**src/rtl/dmem_arbiter_if.sv**
```systemverilog
// One master port of the data-memory arbiter: request/command from the master,
// grant and registered read return from the arbiter.
interface dmem_arbiter_if #(
   parameter int DATA_W = 32,
   parameter int ADDR_W = 32
);
   logic              req;
   logic              we;
   logic              lock;
   logic [ADDR_W-1:0] addr;
   logic [DATA_W-1:0] wdata;
   logic              gnt;
   logic              rvalid;
   logic [DATA_W-1:0] rdata;

   modport master (
      output req, we, lock, addr, wdata,
      input  gnt, rvalid, rdata
   );

   modport slave (
      input  req, we, lock, addr, wdata,
      output gnt, rvalid, rdata
   );
endinterface

```
**src/rtl/dmem_arbiter.sv**
```systemverilog
// Two-master arbiter in front of a single-port data memory: one access per cycle,
// round-robin or fixed priority, bounded locked bursts, registered read return.
module dmem_arbiter #(
   parameter int PRIO_MODE = 0,
   parameter int MAX_LOCK  = 8,
   parameter int CNT_W     = 4,
   parameter int DATA_W    = 32,
   parameter int ADDR_W    = 32
) (
   input  logic              clk,
   input  logic              rst,
   dmem_arbiter_if.slave     m0,
   dmem_arbiter_if.slave     m1,
   output logic              mem_W_en,
   output logic              mem_R_en,
   output logic [ADDR_W-1:0] mem_addr,
   output logic [DATA_W-1:0] mem_din,
   input  logic [DATA_W-1:0] mem_dout
);

   typedef enum logic [1:0] {IDLE, LOCK0, LOCK1} state_t;

   state_t            state;
   logic              last_gnt;
   logic [CNT_W-1:0]  lock_cnt;
   logic              release_pend;

   logic              gnt0;
   logic              gnt1;
   logic              granted;
   logic              sel_we;
   logic              sel_lock;
   logic [CNT_W-1:0]  lock_next;

   logic              rvld0_p1;
   logic              rvld1_p1;
   logic [DATA_W-1:0] rdata0_p1;
   logic [DATA_W-1:0] rdata1_p1;

   // Grant decision is combinational so the memory sees the access in the same cycle.
   always_comb begin
      gnt0 = 1'b0;
      gnt1 = 1'b0;
      if (!rst) begin
         unique case (state)
            IDLE: begin
               if (m0.req && m1.req) begin
                  // A forced release overrides fixed priority once, so the waiting port gets in.
                  if (PRIO_MODE == 1 && !release_pend) gnt0 = 1'b1;
                  else if (last_gnt)                   gnt0 = 1'b1;
                  else                                 gnt1 = 1'b1;
               end else begin
                  gnt0 = m0.req;
                  gnt1 = m1.req;
               end
            end
            LOCK0:   gnt0 = m0.req;
            LOCK1:   gnt1 = m1.req;
            default: ;
         endcase
      end
   end

   always_comb begin
      mem_addr = '0;
      mem_din  = '0;
      sel_we   = 1'b0;
      sel_lock = 1'b0;
      if (gnt0) begin
         mem_addr = m0.addr;
         mem_din  = m0.wdata;
         sel_we   = m0.we;
         sel_lock = m0.lock;
      end else if (gnt1) begin
         mem_addr = m1.addr;
         mem_din  = m1.wdata;
         sel_we   = m1.we;
         sel_lock = m1.lock;
      end
   end

   assign granted   = gnt0 | gnt1;
   assign mem_W_en  = granted & sel_we;
   assign mem_R_en  = granted & ~sel_we;
   assign lock_next = lock_cnt + CNT_W'(1);

   assign m0.gnt    = gnt0;
   assign m1.gnt    = gnt1;
   assign m0.rvalid = rvld0_p1;
   assign m1.rvalid = rvld1_p1;
   assign m0.rdata  = rdata0_p1;
   assign m1.rdata  = rdata1_p1;

   // ---- stage p1: read return registers and arbitration state ----
   always_ff @(posedge clk) begin
      if (rst) begin
         state        <= IDLE;
         last_gnt     <= 1'b1;
         lock_cnt     <= '0;
         release_pend <= 1'b0;
         rvld0_p1     <= 1'b0;
         rvld1_p1     <= 1'b0;
         rdata0_p1    <= '0;
         rdata1_p1    <= '0;
      end else begin
         rvld0_p1 <= gnt0 & ~m0.we;
         rvld1_p1 <= gnt1 & ~m1.we;
         if (gnt0 && !m0.we) rdata0_p1 <= mem_dout;
         if (gnt1 && !m1.we) rdata1_p1 <= mem_dout;
         if (granted) last_gnt <= gnt1;

         unique case (state)
            IDLE: begin
               if (granted) begin
                  release_pend <= 1'b0;
                  if (sel_lock) begin
                     state    <= gnt1 ? LOCK1 : LOCK0;
                     lock_cnt <= CNT_W'(1);
                  end
               end
            end
            default: begin
               if (!granted) begin
                  state    <= IDLE;
                  lock_cnt <= '0;
               end else if (lock_next == CNT_W'(MAX_LOCK)) begin
                  state        <= IDLE;
                  lock_cnt     <= '0;
                  release_pend <= 1'b1;
               end else if (!sel_lock) begin
                  state    <= IDLE;
                  lock_cnt <= '0;
               end else begin
                  lock_cnt <= lock_next;
               end
            end
         endcase
      end
   end

endmodule
```
**src/flat_wrapper.sv**
```systemverilog
// flat-port wrapper written by rule: the top's interface ports become plain ports
module dmem_arbiter_flat 
#(
   parameter int PRIO_MODE = 0,
   parameter int MAX_LOCK  = 8,
   parameter int CNT_W     = 4,
   parameter int DATA_W    = 32,
   parameter int ADDR_W    = 32
)
  (clk, rst, mem_W_en, mem_R_en, mem_addr, mem_din, mem_dout, m0_req, m0_we, m0_lock, m0_addr, m0_wdata, m0_gnt, m0_rvalid, m0_rdata, m1_req, m1_we, m1_lock, m1_addr, m1_wdata, m1_gnt, m1_rvalid, m1_rdata);
  dmem_arbiter_if #(.DATA_W(DATA_W), .ADDR_W(ADDR_W)) m0_i ();
  dmem_arbiter_if #(.DATA_W(DATA_W), .ADDR_W(ADDR_W)) m1_i ();
  input  logic clk;
  input  logic rst;
  output logic mem_W_en;
  output logic mem_R_en;
  output logic [ADDR_W-1:0] mem_addr;
  output logic [DATA_W-1:0] mem_din;
  input  logic [DATA_W-1:0] mem_dout;
  input wire logic [$bits(m0_i.req)-1:0] m0_req;
  input wire logic [$bits(m0_i.we)-1:0] m0_we;
  input wire logic [$bits(m0_i.lock)-1:0] m0_lock;
  input wire logic [$bits(m0_i.addr)-1:0] m0_addr;
  input wire logic [$bits(m0_i.wdata)-1:0] m0_wdata;
  output wire logic [$bits(m0_i.gnt)-1:0] m0_gnt;
  output wire logic [$bits(m0_i.rvalid)-1:0] m0_rvalid;
  output wire logic [$bits(m0_i.rdata)-1:0] m0_rdata;
  input wire logic [$bits(m1_i.req)-1:0] m1_req;
  input wire logic [$bits(m1_i.we)-1:0] m1_we;
  input wire logic [$bits(m1_i.lock)-1:0] m1_lock;
  input wire logic [$bits(m1_i.addr)-1:0] m1_addr;
  input wire logic [$bits(m1_i.wdata)-1:0] m1_wdata;
  output wire logic [$bits(m1_i.gnt)-1:0] m1_gnt;
  output wire logic [$bits(m1_i.rvalid)-1:0] m1_rvalid;
  output wire logic [$bits(m1_i.rdata)-1:0] m1_rdata;
  assign m0_i.req = m0_req;
  assign m0_i.we = m0_we;
  assign m0_i.lock = m0_lock;
  assign m0_i.addr = m0_addr;
  assign m0_i.wdata = m0_wdata;
  assign m0_gnt = m0_i.gnt;
  assign m0_rvalid = m0_i.rvalid;
  assign m0_rdata = m0_i.rdata;
  assign m1_i.req = m1_req;
  assign m1_i.we = m1_we;
  assign m1_i.lock = m1_lock;
  assign m1_i.addr = m1_addr;
  assign m1_i.wdata = m1_wdata;
  assign m1_gnt = m1_i.gnt;
  assign m1_rvalid = m1_i.rvalid;
  assign m1_rdata = m1_i.rdata;
  dmem_arbiter #(.PRIO_MODE(PRIO_MODE), .MAX_LOCK(MAX_LOCK), .CNT_W(CNT_W), .DATA_W(DATA_W), .ADDR_W(ADDR_W)) u_core (.clk(clk), .rst(rst), .m0(m0_i), .m1(m1_i), .mem_W_en(mem_W_en), .mem_R_en(mem_R_en), .mem_addr(mem_addr), .mem_din(mem_din), .mem_dout(mem_dout));
endmodule
```
**config.mk**
```make
export PLATFORM = ihp-sg13g2
export DESIGN_NAME = dmem_arbiter_flat
export DESIGN_NICKNAME = d
export VERILOG_FILES = /design/src/rtl/dmem_arbiter_if.sv /design/src/rtl/dmem_arbiter.sv /design/src/flat_wrapper.sv
export SDC_FILE = /design/constraint.sdc
export NUM_CORES = 1
export LEC_CHECK = 0
export ABC_AREA = 1
export BUFFER_PORTS_ARGS = -buffer_cell sg13g2_buf_2
export CORE_AREA = 18 18 147 150
export CTS_CLUSTER_DIAMETER = 30
export CTS_CLUSTER_SIZE = 4
export DETAILED_ROUTE_END_ITERATION = 8
export DIE_AREA = 0 0 165 168
export HOLD_SLACK_MARGIN = 0.08
export PLACE_DENSITY_LB_ADDON = 0.3
export SETUP_SLACK_MARGIN = 0.5
export SYNTH_ARGS = -nofsm -noshare
export SYNTH_HDL_FRONTEND = slang
export SYNTH_SLANG_ARGS = --single-unit
export TNS_END_PERCENT = 30
```
**constraint.sdc**
```tcl
create_clock -name clk -period 1.33 [get_ports clk]
set_input_delay 0.0665 -clock clk [delete_from_list [all_inputs] [get_ports clk]]
set_output_delay 0.0665 -clock clk [all_outputs]
set_load 0.005 [all_outputs]
```
# Word level (Yosys, flattened, before mapping)

Cells that the tools add are included.

Output and inout bits: 134
Memory bits (read-only): 0
Latch bits: 0
Register bits: 73
Bits in writable memories: 0
Word-level logic and storage cells: 59
Memories kept: 0
Bits of input ports: 168

Shift-type cells: 0
Divide/modulo/power cells: 0
Magnitude comparators: 0
Reduce and logical (&&, ||, !) cells: 8
Add/subtract/negate cells: 1
Multiply operators: 0
Eq/ne operators: 6
Bitwise gates (word level): 8
Muxes and demuxes: 29

Operator list:

| cell                  | number |
|---|---|
| $mux W32              | 4 |
| $mux W4               | 6 |
| $mux W2               | 7 |
| $mux W1               | 10 |
| $add A4 B1 Y4 const B | 1 |
| $and A1 B1 Y1         | 4 |
| $eq A4 B4 Y1 const B  | 1 |
| $ne A2 B1 Y1 const B  | 2 |
| $ne A4 B4 Y1 const B  | 1 |
| $pmux W1 S2           | 2 |
| $logic_and A1 B1 Y1   | 3 |
| $not A1 Y1            | 3 |
| $reduce_and A3 Y1     | 1 |
| $eq A2 B1 Y1 const B  | 1 |
| $eq A2 B2 Y1 const B  | 1 |
| $logic_not A1 Y1      | 2 |
| $logic_not A2 Y1      | 1 |
| $reduce_and A2 Y1     | 1 |
| $or A1 B1 Y1          | 1 |

# Longest topological paths before layout

Gate-level depths: netlist (run 1).

Depth in word-level cells: 10
Mapped depth: 10
Gate-level depth less buffers: 10

# Worst setup path before layout (run 1)

No wires, ideal clock.

Kind: register to register
Start point: reg u_core.state[1]
End point: reg u_core.rdata0_p1[10], in the netlist u_core.m0.rdata[10]
Period minus slack after synthesis: 0.927 ns
Arrival time: 0.803 ns
Setup slack: 0.403 ns
Cell stages (with the launch flop): 8
Setup time: 0.124 ns
Path buffers: 2
Cells stage by stage: dfrbpq_1 > nor3_2 > nand2_1 > nor2_2 > buf_4 > buf_8 > o21ai_1 > a21oi_1

Word-level cells in the longest chain between the ends: 4
Elaborated cells on any way between the ends: 5

Ends and longest elaborated chain:

| item                                             | RTL line            | source |
|---|---|---|
| start: declaration                               | dmem_arbiter.sv:23  | `state_t state;` |
| start signal: assignment                         | dmem_arbiter.sv:117 | `state <= gnt1 ? LOCK1 : LOCK0;` |
| $eq A2 B1 Y1 or $logic_not A2 Y1 (tied branches) | dmem_arbiter.sv:45  | `unique case (state)` |
| $pmux W1 S2 *                                    | dmem_arbiter.sv:45  |  |
| $mux W1 *                                        | dmem_arbiter.sv:44  | `if (!rst) begin` |
| $logic_and A1 B1 Y1 *                            | dmem_arbiter.sv:108 | `if (gnt0 && !m0.we) rdata0_p1 <= mem_dout;` |
| end signal: assignment                           | dmem_arbiter.sv:108 |  |
| end: declaration                                 | dmem_arbiter.sv:37  | `logic [DATA_W-1:0] rdata0_p1;` |

Every way passes the cells marked *; elsewhere a longest branch is shown, timed or not.
A chain may end at the register's enable or synchronous reset.

# Final worst setup path (run 1)

Start point: reg u_core.state[1]
End point: out mem_addr[9]

Word-level cells in the longest chain between the ends: 5
Elaborated cells on any way between the ends: 9

Ends and longest elaborated chain:

| item                                             | RTL line           | source |
|---|---|---|
| $eq A2 B2 Y1 or $logic_not A2 Y1 (tied branches) | dmem_arbiter.sv:45 |  |
| $pmux W1 S2                                      | dmem_arbiter.sv:45 |  |
| $mux W1                                          | dmem_arbiter.sv:44 |  |
| $mux W32                                         | dmem_arbiter.sv:74 | `end else if (gnt1) begin` |
| $mux W32 *                                       | dmem_arbiter.sv:69 | `if (gnt0) begin` |
| end: declaration                                 | flat_wrapper.sv:17 | `output logic [ADDR_W-1:0] mem_addr;` |

Marks and branches as above.

==> results of run 1 <==
[synthesized netlist by cell type, types with 3 or more instances]
| library cell | count | share of area (%) |
|---|---|---|
| o21ai_1 | 131 | 17 |
| buf_8 | 4 | 1.3 |
| inv_1 | 105 | 8.0 |
| dfrbpq_1 | 73 | 50 |
| nand3_1 | 9 | 1.1 |
| nand2_1 | 75 | 7.6 |
| buf_2 | 16 | 2.0 |
| nand4_1 | 3 | 0.46 |
| nor2_1 | 6 | 0.61 |
| buf_1 | 13 | 1.3 |
| a21oi_1 | 67 | 8.5 |
[cell families after synthesis]
group,after synthesis,synth area share [%]
buf+inv,140,13.1
simple gates,102,11.3
compound gates,198,25.2
other cells,1,0.102
flops,73,50.2
[final timing paths]
kind / slack [ps] / to / start
worst min-delay path: 20 / u_core.m0.rdata[30]$_SDFFE_PP0P_ / m0_we
worst max register to register: 70 / u_core.m1.rdata[8]$_SDFFE_PP0P_ / u_core.state[0]$_SDFFE_PP0P_
worst min register to register: 280 / u_core.lock_cnt[3]$_SDFFE_PP0P_ / u_core.lock_cnt[3]$_SDFFE_PP0P_
worst max-delay path: 50 / mem_addr[9] / u_core.state[1]$_SDFFE_PP0P_
[power by group through the flow]
stage,sequential (mW),combinational (mW),clock (mW)
6_report,3.30,1.60,1.61
5_1_grt,3.31,1.73,1.73
4_1_cts,3.30,1.43,1.65
3_5_place_dp,3.33,1.19,0
3_3_place_gp,3.32,1.16,0
2_1_floorplan,3.31,0.553,0
[what timing repair did]
| item | in CTS | in global routing |
|---|---|---|
| resized for setup | 55 | 68 |
| endpoints found under the hold margin | 65 | 2 |
| setup endpoints to repair | 140 | 141 |
| pin swaps | 5 | 26 |
| gates cloned | 0 | 0 |
| setup buffers | 14 | 9 |
[flip-flops by register name, summed over array words and instances, names as in the netlist]
signal	flops
u_core.last_gnt	1
u_core.lock_cnt	4
u_core.m0.rdata	32
u_core.m0.rvalid	1
u_core.m1.rdata	32
u_core.m1.rvalid	1
u_core.state	2
[per-layer routing]
layer / vias to the layer above / track usage, %
Metal5: - / 0
Metal4: 0 / 0.128
Metal3: 129 / 17.4
Metal2: 2333 / 29.3
Metal1: 2595 / -
[critical path, cell delays in order, from the launching register on]
cell      delay (ps)
dfrbpq_2         200
inv_2             30
nand3_1          100
nand2_2           80
inv_4             60
buf_16            90
buf_16            70
buf_16            70
nand2_2           30
o21ai_1           50
buf_2             90
[final cells by class]
type,count,share of cell area [%]
clock buffers,25,3.56
inverters,105,4.57
tie cells,73,4.19
multi-input cells,300,21.2
clock inverters,7,0.301
repair buffers,417,37.9
flip-flops and latches,73,28.3
==> results.ini, run 1 <==
[clock_tree]
hold_buffers=33
tritoncts=built
cts_max_path_buffers=2
cts_buffers=17
h-tree-depth=4
clk_latency_ps=330
cts_root_buf=buf_4
clk_pin_slew_ps=30
cts.sinks=73

[power_and_ir_drop]
p_comb_share_pct=24.6
p_clk_share_pct=24.8
power.density_nw_per_um2=515
p_leak_nw=371
vdd.ir_drop.worst_uv=7600
swShare_pct=22.2
internal-power_mw=5.07
power_mw=6.52
power_frac_seq_pct=50.7
p_switching_mw=1.45

[yosys]
synth-seq-cells=73
synth_cell_types=19
netlist_area_sq_um=7120
avgSynthCellArea_sq_um=13.9
syn_inst=514
ys.flop_type=dfrbpq_1
synth-seq-area-share_pct=50.2
yosysWarnings=1

[worst_setup_path]
critPathRequiredTime_ps=1260
critPathKind=flop to primary output
cp_max_fo=8
crit_path_end_kind=primary output
arrival_ps=1210
r2r_cells=10
cp-start-kind=flop

[floorplanning]
die_area_sq_um=27700
num_rows=34
fp.dieH_microns=168
io_pins=302
num_tap_cells=0
die_w_microns=165
core_sq_um=16500
start_util_pct=43.1

[timing]
tightest_slew_ps=191
fin_setup_tns_ps=0
fin_crit_sh_pct=96.1
slew_headroom_pct=92.4
drv_fanout=1
clock_skew_ps=3.53
clock.fmax_mhz=783
period_needed_ps=1280
setup_violations=0
drv_slew=0
hold_slack_ps=24.8
hold_violations=0
rsz0062_at_grt=yes
worst_slack_ps=52.4

[placement]
placedInstanceArea_sq_um=10600
place_inst=912
place_congestion=0.554
pre_cts_ws_ps=48.0
place_hpwl_mm=19.8
numPortBuffers=301

[cells_and_area]
layout.nets=1155
areaGrowthSynthToFinish_pct=77.7
final_util_pct=76.5
final_cells=1000
final_area_sq_um=12700
num_antenna_cells=0
fillers=706
multi_input_area_sq_um=2690
final_common_cell=buf_2
seqCellArea_sq_um=3580
final_cell_mix=buf_2 (310), o21ai_1 (131), inv_1 (110)
drive_above_1_share_pct=40.4

[routing]
dr_wl_metal4_microns=713
vias=5057
antenna_left=0
drt_wl_total_mm=25.6
dr.max_layer_used=Metal4
via_per_inst=5.06
dr.pass1.iters=4
wl_metal3_mm=10.9
drt_iter0_drc=226
routedLengthmetal2_mm=13.9
wl_per_cell_microns=25.6
drcViolationCount=0

[global_route]
antenna_found_initial=0
grtUsageTotal_pct=11.4
grt_pass1_wl_mm=35.7
grt_remaining_overflow=0
grt_max_degree=17
grt_pass1_vias=4887

[run_status]
status=finished with violations
violations=max-fanout violations

[worst_hold_path]
hold_path_class=input port to flop
whs_path_depth=3

[flow_run]
max_cap_viol_count=0

No activity file was read; power rests on OpenSTA's default activity.
==> run 2: changes to the inputs <==
Settings changed: CORE_AREA 18 18 147 150 to 20 20 149 152, DIE_AREA 0 0 165 168 to 0 0 169 172, TNS_END_PERCENT 30 to not set.
==> run 2 against run 1 <==
  * The run ends with max-fanout violations, negative setup slack unresolved
  * Final cell count increased by 4.0%
  * Power rose by 9.7%
  * Worst setup slack worse by 220 ps
  * Critical endpoint is now u_core.lock_cnt[0]$_SDFFE_PP0P_
  * Sequential power about the same
==> results.ini, run 2 (synthesis gave the netlist of run 1 again) <==
[run_status]
status=finished with violations
violations=max-fanout violations, negative setup slack

[cells_and_area]
layout.nets=1203  ; +4.2%
final_cells=1040  ; +4.0%
drive_above_1_share_pct=46.5  ; +6.1 points
final_cell_mix=buf_2 (311), o21ai_1 (131), inv_1 (111)
final_util_pct=87.9  ; +11 points
areaGrowthSynthToFinish_pct=104
fillers=442  ; -37%
num_antenna_cells=0  ; unchanged
final_common_cell=buf_2
final_area_sq_um=14500  ; +15%

[worst_setup_path]
cpMostUsedCell=buf_1
critPathKind=flop to flop
cp-start-kind=flop
cpMaxStageDelayCell=dfrbpq_2
critPathRequiredTime_ps=1510  ; +250 ps
cpLargestDelayFamily=buffers and inverters
rrSetupSlack_ps=-170  ; -240 ps
r2r_start=u_core.state[0]$_SDFFE_PP0P_
cpPeakStageDelay_ps=200  ; about the same
crit_path_start=u_core.state[0]$_SDFFE_PP0P_
r2r_cells=11  ; +1
cp_max_fo=3  ; -5
path_buf_inv=6  ; unchanged
arrival_ps=1680  ; +470 ps
cp.depth=11  ; +1
crit_chain=nor3_2 -> buf_1 -> buf_1 -> buf_1 -> buf_2 -> nand3_1 -> nand2_2 -> buf_2 -> buf_1 -> o21ai_1 -> a21oi_1
crit_path_end_kind=flop

[timing]
fin_setup_tns_ps=-1350  ; -1350 ps
tightest_slew_ps=191  ; +0.194 ps
hold_violations=0  ; unchanged
period_needed_ps=1500  ; +222 ps
setup_violations=42  ; +42
drv_slew=0  ; unchanged
fin_crit_sh_pct=113  ; +17 points
slew_headroom_pct=92.4  ; about the same
worst_slack_ps=-170  ; -222 ps
rsz0062_at_grt=yes
hold_slack_ps=158  ; +133 ps
clock.fmax_mhz=667  ; -15%
drv_fanout=1  ; unchanged
clock_skew_ps=9.22  ; +5.69 ps

[clock_tree]
cts_root_buf=buf_4
clk_latency_ps=330  ; about the same
tritoncts=built
clk_pin_slew_ps=40  ; about the same
h-tree-depth=4  ; unchanged
cts.sinks=73  ; unchanged
cts_buffers=17  ; unchanged
cts_max_path_buffers=2  ; unchanged

[power_and_ir_drop]
power_mw=7.15  ; +9.7%
p_leak_nw=333  ; -10%
vdd.ir_drop.worst_uv=6910  ; -9.2%
power.density_nw_per_um2=492  ; -4.5%

[global_route]
grt_pass1_wl_mm=39.3  ; +10%
grt_pass1_vias=5058  ; +3.5%
grt_remaining_overflow=0  ; unchanged
grtUsageTotal_pct=12.4  ; +0.92 points
antenna_found_initial=0  ; unchanged
grt_max_degree=17  ; unchanged

[worst_hold_path]
hold_path_class=input port to flop
hold_start=m0_we
whs_path_depth=5  ; +2

[placement]
place_inst=920  ; +0.88%
pre_cts_ws_ps=132  ; +84.3 ps
place_hpwl_mm=20.6  ; +4.2%
numPortBuffers=301  ; unchanged
placedInstanceArea_sq_um=10600  ; +0.10%
place_congestion=0.660  ; +19%

[flow_run]
max_cap_viol_count=0  ; unchanged

[floorplanning]
die_w_microns=169  ; +2.4%
start_util_pct=43.1  ; unchanged
num_rows=34  ; unchanged
fp.dieH_microns=172  ; +2.4%
io_pins=302  ; unchanged
num_tap_cells=0  ; unchanged
die_area_sq_um=29100  ; +4.9%
core_sq_um=16500  ; unchanged

[routing]
drcViolationCount=0  ; unchanged
drt_wl_total_mm=34.2  ; +34%
antenna_left=0  ; unchanged
drt_iter0_drc=536  ; +140%
routedLengthmetal2_mm=17.0  ; +22%
wl_metal3_mm=13.2  ; +21%
dr_wl_metal4_mm=3.89  ; +450%
wl_per_cell_microns=32.9  ; +28%
dr.pass1.iters=5  ; +1
via_per_inst=5.84  ; +16%
vias=6075  ; +20%

run 2: worst reg2reg max path, stage by stage, from the launching register on:
cell      delay (ps)
dfrbpq_2         200
nor3_2           110
buf_1            110
buf_1             80
buf_1             80
buf_2             90
nand3_1          170
nand2_2          110
buf_2            110
buf_1             70
o21ai_1           80
a21oi_1          140
run 2: where the power goes:
group	switching (mW)	total (mW)	internal (mW)
clock network	0.634	1.56	0.921
registers	0.0878	3.31	3.22
logic	1.00	2.28	1.28
run 2: what timing repair did:
item | CTS | global route
pin swaps | 19 | 28
resized for setup | 146 | 128
setup buffers | 46 | 17
hold endpoints to repair | 68 | 0
hold buffers | 33 | 0
endpoints found under the setup margin | 140 | 141
run 2: layout make-up:
type	instances	area, sq um	area share, %
repair buffers	465	6540	45.0
flip-flops and latches	73	3580	24.6
multi-input cells	300	2870	19.8
inverters	105	577	3.97
tie cells	73	530	3.65
clock buffers	17	392	2.70
clock inverters	7	38.1	0.262
run 2: layer usage:
metal   up-vias  global-route usage (%)  part of all wire [%]
Metal5        -                       0                  0.25
Metal4       26                   0.323                    11
Metal3      519                    17.4                    39
Metal2     2840                    33.9                    50
Metal1     2690                       -                     -
run 2: final timing paths:
| kind | endpoint |
|---|---|
| worst min register to register | u_core.lock_cnt[3]$_SDFFE_PP0P_ |
| worst max register to register | u_core.lock_cnt[0]$_SDFFE_PP0P_ |
| worst max-delay path | u_core.lock_cnt[0]$_SDFFE_PP0P_ |
| worst min-delay path | u_core.m0.rvalid$_SDFF_PP0_ |
==> run 3: changes to the inputs <==
Settings changed: CORE_AREA 20 20 149 152 to 20 20 145 148, DIE_AREA 0 0 169 172 to 0 0 165 168, RECOVER_POWER set to 25, SKIP_CTS_REPAIR_TIMING set to 1.
Clock period 1.33 ns to 1.8 ns, I/O delays scaled along.
==> run 3 against run 2 <==
  * The flow finishes with violations (max-fanout violations)
  * Power fell by 34%
  * Die area fell by 4.6%
  * Clock skew fell by 5.3 ps
  * Register-to-register slack improved by 710 ps
  * Final cell count fell by 4.1%
  * Clock-buffer cell count did not move
  * Sequential share of layout area rose by 4.7 points
  * Clock power fell by 28%
  * Sequential cell count did not move
  * Worst hold slack got worse by 40 ps
  * Design area fell by 16%
  * Critical endpoint is now mem_addr[31]
  * Largest cell class unchanged
==> results.ini, run 3 (synthesis gave the netlist of run 1 again) <==
[cells_and_area]
final_util_pct=78.5  ; -9.4 points
final_area_sq_um=12200  ; -16%
layout.nets=1160  ; -3.6%
final_cell_mix=buf_2 (259), o21ai_1 (131), inv_1 (110)
num_antenna_cells=0  ; unchanged
drive_above_1_share_pct=33.0  ; -14 points
final_common_cell=buf_2
areaGrowthSynthToFinish_pct=71.6

[global_route]
grt_pass1_wl_mm=33.5  ; -15%
grt_max_degree=17  ; unchanged
grt_pass1_vias=4684  ; -7.4%
grt_remaining_overflow=0  ; unchanged
antenna_found_initial=0  ; unchanged
grtUsageTotal_pct=10.9  ; -1.4 points

[routing]
via_per_inst=5.31  ; -9.1%
wl_metal3_mm=12.2  ; -7.4%
dr.pass1.iters=4  ; -1
antenna_left=0  ; unchanged
wl_per_cell_microns=27.7  ; -16%
vias=5293  ; -13%
drcViolationCount=0  ; unchanged
drt_iter0_drc=374  ; -30%
routedLengthmetal2_mm=13.7  ; -20%
drt_wl_total_mm=27.6  ; -19%
dr_wl_metal4_mm=1.68  ; -57%

[placement]
placedInstanceArea_sq_um=10400  ; -1.8%
place_congestion=0.587  ; -11%
numPortBuffers=301  ; unchanged
place_hpwl_mm=20.8  ; +0.62%

[timing]
slew_headroom_pct=91.6  ; -0.77 points
period_needed_ps=1450
fin_crit_sh_pct=80.5
tightest_slew_ps=210  ; +19.4 ps
fin_setup_tns_ps=0  ; +1350 ps
drv_fanout=1  ; unchanged
setup_violations=0  ; -100%
drv_slew=0  ; unchanged
hold_violations=0  ; unchanged
clock.fmax_mhz=690
rsz0062_at_grt=yes
clock_skew_ps=3.91  ; -5.30 ps

[power_and_ir_drop]
vdd.ir_drop.worst_uv=9770  ; +41%
power_mw=4.71  ; -34%
p_leak_nw=325  ; -2.5%
p_switching_mw=1.05  ; -39%
power.density_nw_per_um2=386  ; -22%
swShare_pct=22.4  ; -1.8 points
p_comb_share_pct=24.5  ; -7.5 points
p_clk_share_pct=23.8  ; +2.1 points
internal-power_mw=3.66  ; -33%
power_frac_seq_pct=51.7  ; +5.4 points

[clock_tree]
cts_root_buf=buf_4
cts_buffers=17  ; unchanged
cts_max_path_buffers=2  ; unchanged
clk_pin_slew_ps=30  ; about the same
clk_latency_ps=330  ; about the same
tritoncts=built
h-tree-depth=4  ; unchanged
cts.sinks=73  ; unchanged

[worst_setup_path]
cpMostUsedCell=buf_1
r2r_cells=9  ; -2
cpPeakStageDelay_ps=190  ; about the same
cp-start-kind=flop
cp-endpoint=mem_addr[31]
cpLargestDelayFamily=buffers and inverters
critPathRequiredTime_ps=1710  ; +200 ps
crit_path_start=u_core.state[0]$_SDFFE_PP0P_
cpMaxStageDelayCell=dfrbpq_2
critPathKind=flop to primary output
r2r-end=u_core.m0.rdata[3]$_SDFFE_PP0P_
rrSetupSlack_ps=540  ; +710 ps
arrival_ps=1360  ; -320 ps
crit_chain=nor3_2 -> nand2_2 -> inv_4 -> buf_1 -> buf_1 -> nand2_1 -> o21ai_1 -> buf_2
r2r_start=u_core.state[1]$_SDFFE_PP0P_
cp.depth=8  ; -3
path_buf_inv=4  ; -2
crit_path_end_kind=primary output
cp_max_fo=5  ; +2

[worst_hold_path]
hold_path_class=input port to flop
whs_path_depth=4  ; -1

[floorplanning]
num_tap_cells=0  ; unchanged
num_rows=33  ; -2.9%
start_util_pct=45.7  ; +2.7 points
die_w_microns=165  ; -2.4%
die_area_sq_um=27700  ; -4.6%
fp.dieH_microns=168  ; -2.3%
core_sq_um=15600  ; -5.8%
io_pins=302  ; unchanged

[flow_run]
max_cap_viol_count=0  ; unchanged

[run_status]
status=finished with violations
violations=max-fanout violations

-- run 3: routing by layer --
layer	part of all wire [%]	global-route usage, %
Metal4	6.1	0.209
Metal3	44	18.0
Metal2	50	26.3
Metal5	0	0
-- run 3: worst register-to-register path, stage by stage (launching register included) --
cell	delay [ps]
dfrbpq_2	200
nor3_2	120
nand2_2	130
buf_1	100
nor2_2	100
buf_2	130
buf_1	70
buf_2	120
o21ai_1	90
a21oi_1	80
-- run 3: how the worst min path moves through the flow --
stage | from | end
finish | m0_lock | u_core.lock_cnt[1]$_SDFFE_PP0P_
global route | m0_lock | u_core.lock_cnt[1]$_SDFFE_PP0P_
CTS | rst | u_core.lock_cnt[1]$_SDFFE_PP0P_
detailed placement | rst | u_core.lock_cnt[1]$_SDFFE_PP0P_
global placement | rst | u_core.lock_cnt[1]$_SDFFE_PP0P_
floorplan | rst | u_core.lock_cnt[1]$_SDFFE_PP0P_
-- run 3: area by class of cell --
type,instances,area [sq um]
tie cells,73,530
fillers,640,3350
inverters,105,579
multi-input cells,300,2650
clock buffers,17,392
flip-flops and latches,73,3580
clock inverters,7,38.1
repair buffers,422,4450
-- run 3: per-stage QoR --
| step | instances | hold WS [ps] | setup slack, ps |
|---|---|---|---|
| floorplan | 586 | 143 | 873 |
| global placement | 906 | 253 | 484 |
| detailed placement | 906 | 253 | 388 |
| CTS | 930 | -101 | 79.8 |
| global route | 997 | 134 | 272 |
| finish | 997 | 118 | 351 |
-- run 3: power by group through the flow --
stage / Combinational [mW] / Sequential [mW] / Clock (mW)
2_1_floorplan: 0.388 / 2.45 / 0
3_3_place_gp: 0.826 / 2.45 / 0
3_5_place_dp: 0.849 / 2.46 / 0
4_1_cts: 0.853 / 2.43 / 1.14
5_1_grt: 1.24 / 2.45 / 1.20
6_report: 1.15 / 2.44 / 1.12
